### config.mk
export PLATFORM = asap7
export DESIGN_NAME = serial_frame_decoder
export DESIGN_NICKNAME = d
export VERILOG_FILES = /design/src/rtl/serial_frame_decoder.sv
export SDC_FILE = /design/constraint.sdc
export NUM_CORES = 1
export LEC_CHECK = 0
export ABC_CLOCK_PERIOD_IN_PS = 207
export BUFFER_PORTS_ARGS = -buffer_cell BUFx4_ASAP7_75t_R
export CORE_MARGIN = 1.5
export CORE_UTILIZATION = 40
export CORNER = BC
export CTS_BUF_LIST = BUFx8_ASAP7_75t_R
export DETAILED_ROUTE_END_ITERATION = 12
export GPL_TIMING_DRIVEN = 0
export SLEW_MARGIN = 20
export SYNTH_ARGS = -nofsm -noshare
export SYNTH_HDL_FRONTEND = slang
export SYNTH_SLANG_ARGS = --single-unit
### constraint.sdc
# times in ps, capacitances in fF
create_clock -name clock -period 207 [get_ports clock]
set_input_delay 20.7 -clock clock [delete_from_list [all_inputs] [get_ports clock]]
set_output_delay 20.7 -clock clock [all_outputs]
set_load 0.5 [all_outputs]
### src/rtl/serial_frame_decoder.sv
// -----------------------------------------------------------------------------
// serial_frame_decoder
//   Receive side of the encoder link. It samples the serial line once per clock
//   and rebuilds message words from frames of the form
//   (idle 0) start 1, DATA_WIDTH data bits LSB first [, even parity bit].
//   Completed words are pushed into a small first-word-fall-through FIFO.
//   The FIFO is read with a valid/ready handshake.
//
//   Optional feature macro: DECODER_PARITY_EN
//     defined   : one even-parity bit follows the data. On a mismatch the word
//                 is dropped and parityError is set (sticky).
//     undefined : no parity bit in the frame, parityError is tied low.
//
// Ports
//   clock         in   1           single clock, all state updates on posedge
//   reset         in   1           asynchronous, active-high, clears all state
//   serialIn      in   1           serial line from the encoder
//   messageOut    out  DATA_WIDTH  head-of-FIFO word, valid while messageValid
//   messageValid  out  1           FIFO not empty
//   messageReady  in   1           head word is consumed when valid && ready
//   overflow      out  1           sticky, a completed word found the FIFO full
//   parityError   out  1           sticky parity failure (feature build only)
// -----------------------------------------------------------------------------
module serial_frame_decoder #(
  parameter int DATA_WIDTH = 8,
  parameter int FIFO_DEPTH = 2   // power of 2, >= 2
) (
  input  logic                  clock,
  input  logic                  reset,
  input  logic                  serialIn,
  output logic [DATA_WIDTH-1:0] messageOut,
  output logic                  messageValid,
  input  logic                  messageReady,
  output logic                  overflow,
  output logic                  parityError
);

  localparam int CNT_W = (DATA_WIDTH > 1) ? $clog2(DATA_WIDTH) : 1;
  localparam int PTR_W = $clog2(FIFO_DEPTH);

  localparam logic [CNT_W-1:0] LAST_BIT   = CNT_W'(DATA_WIDTH - 1);
  localparam logic [PTR_W:0]   FULL_COUNT = (PTR_W + 1)'(FIFO_DEPTH);

`ifdef DECODER_PARITY_EN
  typedef enum logic [1:0] {
    ST_IDLE   = 2'd0,
    ST_DATA   = 2'd1,
    ST_PARITY = 2'd2,
    ST_PUSH   = 2'd3
  } state_t;

  // True when data plus the received parity bit has an even number of ones.
  function automatic logic even_parity_ok(input logic [DATA_WIDTH-1:0] data,
                                          input logic                  par);
    return ~((^data) ^ par);
  endfunction
`else
  typedef enum logic [1:0] {
    ST_IDLE = 2'd0,
    ST_DATA = 2'd1,
    ST_PUSH = 2'd2
  } state_t;
`endif

  state_t                  state_r;
  logic [CNT_W-1:0]        bit_cnt_r;
  logic [DATA_WIDTH-1:0]   shift_r;
  logic                    parity_err_r;

  logic [DATA_WIDTH-1:0]   mem_r [FIFO_DEPTH];
  logic [PTR_W-1:0]        rd_ptr_r;
  logic [PTR_W-1:0]        wr_ptr_r;
  logic [PTR_W:0]          count_r;
  logic                    valid_r;
  logic                    overflow_r;

  logic                    push_s;
  logic                    pop_s;
  logic                    full_s;
  logic                    wr_en_s;
  logic                    drop_s;
  logic [PTR_W:0]          count_next_s;

  // Frame receiver: one line sample per clock, word assembled LSB first.
  always_ff @(posedge clock or posedge reset) begin
    if (reset) begin
      state_r      <= ST_IDLE;
      bit_cnt_r    <= {CNT_W{1'b0}};
      shift_r      <= {DATA_WIDTH{1'b0}};
      parity_err_r <= 1'b0;
    end else begin
      case (state_r)
        ST_IDLE: begin
          if (serialIn) begin
            state_r   <= ST_DATA;
            bit_cnt_r <= {CNT_W{1'b0}};
          end else begin
            state_r   <= ST_IDLE;
          end
        end
        ST_DATA: begin
          shift_r[bit_cnt_r] <= serialIn;
          bit_cnt_r          <= bit_cnt_r + CNT_W'(1);
          if (bit_cnt_r == LAST_BIT) begin
`ifdef DECODER_PARITY_EN
            state_r <= ST_PARITY;
`else
            state_r <= ST_PUSH;
`endif
          end else begin
            state_r <= ST_DATA;
          end
        end
`ifdef DECODER_PARITY_EN
        ST_PARITY: begin
          // A bad word never reaches PUSH, so the FIFO is untouched.
          if (even_parity_ok(shift_r, serialIn)) begin
            state_r <= ST_PUSH;
          end else begin
            parity_err_r <= 1'b1;
            state_r      <= ST_IDLE;
          end
        end
`endif
        ST_PUSH: begin
          // The line is not looked at here; a start bit may follow next cycle.
          state_r <= ST_IDLE;
        end
        default: begin
          state_r <= ST_IDLE;
        end
      endcase
    end
  end

  // FIFO control decode; a full FIFO still accepts a push when it pops that cycle.
  always_comb begin
    push_s       = (state_r == ST_PUSH);
    pop_s        = valid_r & messageReady;
    full_s       = (count_r == FULL_COUNT);
    wr_en_s      = push_s & (~full_s | pop_s);
    drop_s       = push_s & full_s & ~pop_s;
    count_next_s = count_r;
    case ({wr_en_s, pop_s})
      2'b10:   count_next_s = count_r + (PTR_W + 1)'(1);
      2'b01:   count_next_s = count_r - (PTR_W + 1)'(1);
      default: count_next_s = count_r;
    endcase
  end

  // FIFO storage, pointers (wrap modulo depth), occupancy and sticky overflow.
  always_ff @(posedge clock or posedge reset) begin
    if (reset) begin
      for (int i = 0; i < FIFO_DEPTH; i++) begin
        mem_r[i] <= {DATA_WIDTH{1'b0}};
      end
      rd_ptr_r   <= {PTR_W{1'b0}};
      wr_ptr_r   <= {PTR_W{1'b0}};
      count_r    <= {(PTR_W + 1){1'b0}};
      valid_r    <= 1'b0;
      overflow_r <= 1'b0;
    end else begin
      if (wr_en_s) begin
        mem_r[wr_ptr_r] <= shift_r;
        wr_ptr_r        <= wr_ptr_r + PTR_W'(1);
      end else begin
        wr_ptr_r        <= wr_ptr_r;
      end
      if (pop_s) begin
        rd_ptr_r <= rd_ptr_r + PTR_W'(1);
      end else begin
        rd_ptr_r <= rd_ptr_r;
      end
      if (drop_s) begin
        overflow_r <= 1'b1;
      end else begin
        overflow_r <= overflow_r;
      end
      count_r <= count_next_s;
      // No bypass: a word pushed into an empty FIFO shows up one edge later.
      valid_r <= (count_next_s != {(PTR_W + 1){1'b0}});
    end
  end

  assign messageOut   = mem_r[rd_ptr_r];
  assign messageValid = valid_r;
  assign overflow     = overflow_r;
`ifdef DECODER_PARITY_EN
  assign parityError  = parity_err_r;
`else
  assign parityError  = 1'b0;
  logic unused_parity_s;
  assign unused_parity_s = parity_err_r;
`endif

endmodule

# [Yosys cells after proc, flatten, opt, wreduce, memory -nomap -nowiden]
# Index checks and enable logic that the tools add are counted.
[classes] addsub=5 magnitude_cmp=5 n_eq_ne=7 muxes=15 n_bitwise=9 reduce_logical=6
[ops] cell="two-way mux 8 bit" count=4
[ops] cell="bitwise mux 16 bit" count=1
[ops] cell="bitwise mux 8 bit" count=1
[ops] cell="demux 8 bit (select 1 bit)" count=1
[ops] cell="one-hot mux 2 bit (2 select lines)" count=2
[ops] cell="== test 2 bit, second input constant" count=3
[ops] cell="one-hot mux 3 bit (2 select lines)" count=1
[ops] cell="AND 1 bit" count=4
[ops] cell="== test 2 x 1 -> 1 bit, second input constant" count=2
[ops] cell="greater-or-equal comparator 2 bit, second input constant" count=2
[ops] cell="less-than comparator 3 x 4 -> 1 bit, second input constant" count=1
[ops] cell="NOT 1 -> 2 bit" count=2
[ops] cell="nonzero test 2 bit" count=2
[ops] cell="adder 3 x 1 -> 3 bit, second input constant" count=1
[ops] cell="demux 1 bit (select 3 bit)" count=1
[ops] cell="== test 3 bit, second input constant" count=1
[ops] cell="greater-or-equal comparator 3 x 1 -> 1 bit, second input constant" count=1
[ops] cell="two-way mux 3 bit" count=1
[ops] cell="adder 1 bit, second input constant" count=2
[ops] cell="adder 2 x 1 -> 2 bit, second input constant" count=1
[ops] cell="logical AND 1 bit" count=2
[ops] cell="zero test 2 bit" count=1
[ops] cell="less-than comparator 2 x 1 -> 1 bit, second input constant" count=1
[ops] cell="two-way mux 1 bit" count=2
[ops] cell="other kinds (6)" count=7
[word_totals] ff_bits=35 inputBits=4 output_inout_bits=11 word_cells=57

# [Logic depth before layout (Yosys ltp)]
# Gate-level depths: netlist (run 1).
[depth] ltp_word=7 ltp_mapped=5 mapped_depth_nobuf=4

# [Worst setup path before layout (run 1)]
# No wires, ideal clock.
[synth_timing] path_kind="register to register" start="register count_r[1]" end="register mem_r[0] (netlist name)" setup_ps=14.7 t_arrival_ps=141.4 required_ps=192.3 path_slack_ps=50.9 stages_incl_launch_ff=6 cell_sequence="DFFASRHQNx1 > INVx4 > OA211x2 > BUFx6f > NOR2x2 > OA21x2"
[synth_via] elab_chain_cells=4
[synth_lines] element="start: declaration" line_no="73" rtl="logic [PTR_W:0] count_r;"
[synth_lines] element="start signal: assignment" line_no="159" rtl="count_r <= {(PTR_W + 1){1'b0}};"
[synth_lines] element="start signal: assignment" line_no="179" rtl="count_r <= count_next_s;"
[synth_lines] element="== test 2 bit" line_no="140" rtl="full_s = (count_r == FULL_COUNT);"
[synth_lines] element="NOT 1 bit" line_no="141" rtl="wr_en_s = push_s & (~full_s | pop_s);"
[synth_lines] element="OR 1 bit" line_no="141"
[synth_lines] element="AND 1 bit" line_no="141"
[synth_lines] element="end signal: indexed assignment" line_no="155" rtl="mem_r[i] <= {DATA_WIDTH{1'b0}};"
[synth_lines] element="end signal: indexed assignment" line_no="164" rtl="mem_r[wr_ptr_r] <= shift_r;"
[synth_lines] element="end: declaration" line_no="70" rtl="logic [DATA_WIDTH-1:0] mem_r [FIFO_DEPTH];"
# No other way between the ends.
# A chain may end at the register's enable or synchronous reset.

# [Worst setup path in the final report (run 1)]
[layout_timing] start="register rd_ptr_r" end="output messageOut[6]"
[layout_via] elab_chain_cells=4
[layout_lines] element="start: declaration" line_no="71" rtl="logic [PTR_W-1:0] rd_ptr_r;"
[layout_lines] element="start signal: assignment" line_no="157" rtl="rd_ptr_r <= {PTR_W{1'b0}};"
[layout_lines] element="start signal: assignment" line_no="170" rtl="rd_ptr_r <= rd_ptr_r + PTR_W'(1);"
[layout_lines] element="start signal: assignment" line_no="172" rtl="rd_ptr_r <= rd_ptr_r;"
[layout_lines] element="NOT 1 -> 2 bit (not written as such)" line_no="185" rtl="assign messageOut = mem_r[rd_ptr_r];"
[layout_lines] element="two-way mux 8 bit (not written as such) (3 in series)" line_no="185"
[layout_lines] element="end: declaration" line_no="31" rtl="output logic [DATA_WIDTH-1:0] messageOut,"
# No other way between the ends. The select of a mux whose other input is x is not followed.

==> flow_summary.json, run 1 <==
{
  "run_status": "completed",
  "power.share.sequential": 0.393,
  "cts_num_sinks": 35,
  "areaGrowthSynthToFinish_pct": 20.82,
  "endpoint_kind": "output port",
  "cts.htree.levels": 2,
  "synthesis.area_per_instance_sq_um": 0.1465,
  "cts-buffers-inserted": 5,
  "internal_power_summed_over_all_cells_w": 0.0008363,
  "post_cts_resize_count": 0,
  "cts_buffer_depth": 2,
  "dieHeight_microns": 11.23,
  "power.clock.fraction": 0.176,
  "grt_remaining_overflow": 0,
  "power.combinational.fraction": 0.431,
  "tightestPinTransition_ps": 216.6,
  "utilization": 0.4925,
  "max_cap_violations": 0,
  "fraction_of_the_yosys_area_taken_by_sequential_cells": 0.4895,
  "tns_ps": 0,
  "first_iter_violations": 14,
  "period_share": 0.9405,
  "wl_microns": 433,
  "power_leakage_nw": 18.73,
  "vias_per_cell": 5.866,
  "insertedDiodeCount": 0,
  "synth_cells": 185,
  "worst_ep_arrival_time_ps": 174,
  "finClkSkew_ps": 1.591,
  "largest_net_degree_at_the_start_of_global_routing": 36,
  "crit_required_ps": 186,
  "ir_drop_uv": 6365,
  "drtPass1Iterations": 2,
  "routedLengthm2_microns": 186,
  "ctsHoldBuffers": 0,
  "first_global_vias": 1611,
  "cts_root_buf": "BUFx8",
  "layout_min_cycle_time_ps": 194.7,
  "final_cell_mix": "DFFASRHQNx1 (35), TIEHIx1 (35), OA21x2 (22)",
  "drive_above_1_share": 0.2929,
  "dieWidth_microns": 11.23,
  "synthSimpleGateAreaFrac": 0.2168,
  "antenna_violating_nets_post_route": 0,
  "min-delay-path-class": "input port to register",
  "synth_cell_type_count": 28,
  "cts_post_setup_buffers_inserted": 0,
  "synthXorXnorAreaFrac": 0.01183,
  "p_switching_w": 0.0004595,
  "finalMaxSlewViolations": 0,
  "detailroute.wirelength.m4_microns": 25,
  "synth-adder-area-share": 0,
  "path_class": "register to output port",
  "yosys_register_bits": 35,
  "wire_per_inst_microns": 1.448,
  "main_combinational_cell_family_by_area_after_synthesis": "simple AND/OR/NAND/NOR gates",
  "powerDensity_nw_per_um2": 39570,
  "setup_viol": 0,
  "setup_repair_after_global_routing_missed_its_margin": "no",
  "track_usage": 0.04632,
  "m3WireLength_microns": 210,
  "hold_violations": 0,
  "number_of_warnings_reported_in_the_yosys_synthesis_log": 1,
  "globalplace.congestion": 0.5080,
  "syn_area_sq_um": 27.10,
  "post_layout_nonfiller_instances": 299,
  "top_level_ports": 15,
  "clk_pin_slew_worst_paths_ps": 11,
  "cts_tree": "done",
  "synth_compound_area_frac": 0.2087,
  "detail_route.drc_violations": 0,
  "critical_path.startpoint_type": "register",
  "hpwlAfterDp_microns": 328.8,
  "max_slew_headroom": 0.3232,
  "insertion_delay_to_the_later_sink_of_the_worst_skew_pair_ps": 36,
  "routed-via-count": 1754,
  "floorplan.core_area_sq_um": 66.48,
  "crit_path_max_fanout": 10,
  "power_switching_share": 0.3546,
  "initial_utilization": 0.4077,
  "combined_area_of_the_multi_input_logic_cells_sq_um": 11.85,
  "port_buffers": 12,
  "row_count": 30,
  "nNetsFinal": 242,
  "n_fill_cell": 376,
  "grt_first_pass_wirelength_microns": 754,
  "dpl.cell_count": 291,
  "die_area_sq_um": 126.1,
  "max_clock_freq_ghz": 5.136,
  "ff_latch_area_sq_um": 13.27
}
## synthesized netlist by cell type
library cell,instances,area share
NOR2x2,1,0.0054
NAND2x2,1,0.0054
INVx1,18,0.029
XNOR2x2,2,0.012
TIEHIx1,1,0.0016
OR2x2,2,0.0065
OR3x1,19,0.061
OA21x2,22,0.083
INVx4,1,0.0032
BUFx2,4,0.011
AND4x1,1,0.0038
INVx2,2,0.0043
AND3x1,12,0.039
DFFASRHQNx1,35,0.49
AOI21x1,14,0.060
NOR2x1,3,0.0097
OR4x1,3,0.011
BUFx3,2,0.0065
OAI21x1,8,0.034
TIELOx1,1,0.0016
AND2x2,7,0.023
NAND2x1,15,0.048
AO211x2,1,0.0086
AO21x1,4,0.013
OR3x2,1,0.0038
OAI22x1,1,0.0054
BUFx6f,3,0.016
OA211x2,1,0.0043
## cell type report
type,instances,area share
Clock buffer,6,0.03206
Tie cell,36,0.04809
Buffer,9,0.02760
Clock inverter,2,0.004007
Tap cell,60,0.05343
Timing Repair Buffer,12,0.03740
Inverter,21,0.03028
Multi-Input combinational cell,118,0.3620
Sequential cell,35,0.4052
## per-stage QoR
stage               cell area [sq um]  setup slack [ps]  total power (W)  hold slack (ps)
finish                          32.75             12.31         0.001296            8.222
CTS                             32.75             10.51         0.001305            7.879
global placement                31.57             41.83         0.001073            37.47
floorplan                       28.59             50.89        0.0009745            35.93
global route                    32.75             3.074         0.001347            8.033
detailed placement              31.57             40.98         0.001078            37.60
## power groups by stage
| stage | Sequential, W | Combinational, W | Clock, W |
|---|---|---|---|
| 3_5_place_dp | 0.000516 | 0.000562 | 0 |
| 6_report | 0.000510 | 0.000558 | 0.000228 |
| 3_3_place_gp | 0.000516 | 0.000557 | 0 |
| 5_1_grt | 0.000518 | 0.000590 | 0.000239 |
| 2_1_floorplan | 0.000504 | 0.000471 | 0 |
| 4_1_cts | 0.000511 | 0.000563 | 0.000231 |
## worst max-delay path: stages (launching register included)
cell	delay, ps
DFFASRHQNx1	38
BUFx2	25
BUFx2	28
NAND2x1	11
OA21x2	16
BUFx4	16
## layer usage
| layer | GRT usage | share of wire |
|---|---|---|
| M2 | 0.1086 | 0.43 |
| M3 | 0.08555 | 0.48 |
| M4 | 0.01766 | 0.058 |
| M5 | 0.01560 | 0.025 |
| M6 | 0 | 0 |
| M7 | 0 | 0 |
## final timing paths
| path | cells after the start | end | start | slack (ps) |
|---|---|---|---|---|
| max | 5 | messageOut[6] | rd_ptr_r$_DFFE_PP0P_ | 12 |
| min | 2 | shift_r[7]$_DFFE_PP0P_ | serialIn | 8 |
| max reg2reg | 5 | mem_r[0]$_DFFE_PP0P_ | count_r[1]$_DFF_PP0_ | 38 |
| min reg2reg | 1 | overflow$_DFFE_PP0P_ | overflow$_DFFE_PP0P_ | 38 |
| max in group asynchronous | 2 | shift_r[6]$_DFFE_PP0P_ | reset | 131 |
| min in group asynchronous | 2 | rd_ptr_r$_DFFE_PP0P_ | reset | 44 |
## sequential cells by signal, summed over array words and instances, names as in the netlist
name,cells
bit_cnt_r,3
shift_r,8
wr_ptr_r,1
state_r,2
messageValid,1
mem_r,16
overflow,1
rd_ptr_r,1
count_r,2
## logic make-up after synthesis
logic type,after synthesis
compound gates,51
xor+xnor,2
buf+inv,30
flops,35
other cells,2
simple gates,65
(Power assumes the default switching activity.)
==> run 2: changes to the inputs <==
--- a/config.mk
+++ b/config.mk
@@ -13,6 +13,7 @@
 export CTS_BUF_LIST = BUFx8_ASAP7_75t_R
 export DETAILED_ROUTE_END_ITERATION = 12
 export GPL_TIMING_DRIVEN = 0
+export REMOVE_ABC_BUFFERS = 1
 export SLEW_MARGIN = 20
 export SYNTH_ARGS = -nofsm -noshare
 export SYNTH_HDL_FRONTEND = slang
==> constraint.sdc (replaced) <==
# times in ps, capacitances in fF
create_clock -name clock -period 207 [get_ports clock]
set_input_delay 20.7 -clock clock [delete_from_list [all_inputs] [get_ports clock]]
set_output_delay 20.7 -clock clock [all_outputs]
set_load 5 [all_outputs]
==> flow_summary.json, run 2 (synthesis gave the netlist of run 1 again) <==
{
  "dieWidth_microns": 11.23,
  "insertion_delay_to_the_later_sink_of_the_worst_skew_pair_ps": 35,
  "clk_pin_slew_worst_paths_ps": 11,
  "powerDensity_nw_per_um2": 40790,
  "initial_utilization": 0.4077,
  "port_buffers": 13,
  "largest_reg_flops": 16,
  "crit_path_max_fanout": 9,
  "tns_ps": 0,
  "finClkSkew_ps": 1.455,
  "max_slew_headroom": 0.3087,
  "wire_per_inst_microns": 1.481,
  "finalMaxSlewViolations": 0,
  "setup_repair_after_global_routing_missed_its_margin": "no",
  "top_level_ports": 15,
  "power.share.sequential": 0.393,
  "cts_root_buf": "BUFx8",
  "min-delay-path-class": "input port to register",
  "nNetsFinal": 238,
  "antenna_violating_nets_post_route": 0,
  "cp_top_family": "simple AND/OR/NAND/NOR gates",
  "endpoint_kind": "register",
  "max_clock_freq_ghz": 5.534,
  "first_global_vias": 1611,
  "cts_num_sinks": 35,
  "globalplace.congestion": 0.5059,
  "cts_buffer_depth": 2,
  "registers.top_by_ff_count": "mem_r",
  "critical_path.startpoint_type": "register",
  "path_class": "register to register",
  "grt_remaining_overflow": 0,
  "hpwlAfterDp_microns": 314.5,
  "run_status": "completed",
  "drtPass1Iterations": 2,
  "internal_power_summed_over_all_cells_w": 0.0008069,
  "vias_per_cell": 5.858,
  "wl_microns": 437,
  "ff_latch_area_sq_um": 13.27,
  "slowest_cp_cell": "DFFASRHQNx1",
  "hold_violations": 0,
  "cts-buffers-inserted": 5,
  "largest_net_degree_at_the_start_of_global_routing": 36,
  "insertedDiodeCount": 0,
  "detail_route.drc_violations": 0,
  "row_count": 30,
  "grt_first_pass_wirelength_microns": 762,
  "power_switching_share": 0.3855,
  "layout_min_cycle_time_ps": 180.7,
  "die_area_sq_um": 126.1,
  "crit_path_cell_trace": "INVx1 -> OR3x1 -> NOR2x2 -> OA21x2",
  "crit_required_ps": 229,
  "p_switching_w": 0.0005062,
  "areaGrowthSynthToFinish_pct": 18.77,
  "top_regs": "mem_r x16, shift_r x8, bit_cnt_r x3",
  "setup_viol": 0,
  "n_fill_cell": 376,
  "power_leakage_nw": 18.01,
  "drive_above_1_share": 0.2723,
  "routed-via-count": 1728,
  "final_cell_mix": "DFFASRHQNx1 (35), TIEHIx1 (35), OA21x2 (22)",
  "track_usage": 0.04660,
  "period_share": 0.8729,
  "power.clock.fraction": 0.153,
  "cts_tree": "done",
  "power.total_w": 0.001313,
  "cts.htree.levels": 2,
  "worst_ep_arrival_time_ps": 203,
  "ir_drop_uv": 6452,
  "combined_area_of_the_multi_input_logic_cells_sq_um": 11.85,
  "max_cap_violations": 0,
  "crit_path_max_incr_delay_ps": 53,
  "dieHeight_microns": 11.23,
  "post_cts_resize_count": 0,
  "first_iter_violations": 40,
  "critical_path.n_buffers_inverters": 1,
  "tightestPinTransition_ps": 221.2,
  "power.combinational.fraction": 0.455,
  "floorplan.core_area_sq_um": 66.48
}
==> run 2: cell types whose count changed in the layout (fill, tap and decap cells not counted) <==
| cell | before | now |
|---|---|---|
| INVx1 | 18 | 20 |
| BUFx4 | 12 | 13 |
| BUFx3 | 2 | 3 |
| BUFx6f | 3 | 1 |
| BUFx8 | 6 | 5 |
| INVx3 | 1 | 0 |
| BUFx2 | 4 | 0 |
==> run 2: worst paths after layout <==
kind,from,to,slack [ps],cells after the start
setup / recovery,state_r[0]$_DFF_PP0_,mem_r[0]$_DFFE_PP0P_,26,4
hold / removal,serialIn,shift_r[7]$_DFFE_PP0P_,11,2
max in group asynchronous,reset,mem_r[8]$_DFFE_PP0P_,128,2
min in group asynchronous,reset,overflow$_DFFE_PP0P_,44,2
hold reg to reg,overflow$_DFFE_PP0P_,overflow$_DFFE_PP0P_,38,1
setup reg to reg,state_r[0]$_DFF_PP0_,mem_r[0]$_DFFE_PP0P_,26,4
==> run 2: repair_timing <==
item | CTS | global route
setup buffers | 2 | 2
endpoints found under the setup margin | 1 | 1
endpoints found under the hold margin | 0 | 0
pin swaps | 0 | 0
hold buffers | 0 | 0
gates cloned | 0 | 0
==> run 2: per-layer routing <==
metal | track usage | vias up | wire length, microns
M1 | - | 678 | -
M2 | 0.1150 | 970 | 194
M3 | 0.08383 | 67 | 205
M4 | 0.01124 | 13 | 24
M5 | 0.01892 | 0 | 12
M6 | 0 | 0 | 0
M7 | 0 | - | 0
==> run 2: cell type report <==
class,count,share of cell area
Tap cell,60,0.05435
Tie cell,36,0.04891
Clock inverter,3,0.004529
Timing Repair Buffer,17,0.05389
Multi-Input combinational cell,118,0.3682
Clock buffer,5,0.02717
Inverter,21,0.03080
Sequential cell,35,0.4121
==> run 2: stage by stage <==
step / setup WS, ps / utilization / cell area (sq um) / cells / hold WS [ps]
2_1_floorplan: 26.92 / - / 27.69 / 210 / 25.58
3_3_place_gp: 8.248 / 0.4627 / 30.76 / 283 / 37.44
3_5_place_dp: 8.514 / 0.4627 / 30.76 / 283 / 37.23
4_1_cts: 6.779 / 0.4816 / 32.02 / 293 / 10.41
5_1_grt: 22.05 / 0.4842 / 32.19 / 295 / 10.84
6_report: 26.31 / 0.4842 / 32.19 / 295 / 11.12
==> run 2: power by group through the flow <==
stage          clock network (W)  registers (W)  logic (W)
6_report                0.000201       0.000515   0.000597
2_1_floorplan                  0       0.000529   0.000463
3_3_place_gp                   0       0.000545   0.000548
5_1_grt                 0.000213       0.000524   0.000627
4_1_cts                 0.000203       0.000520   0.000590
3_5_place_dp                   0       0.000547   0.000552
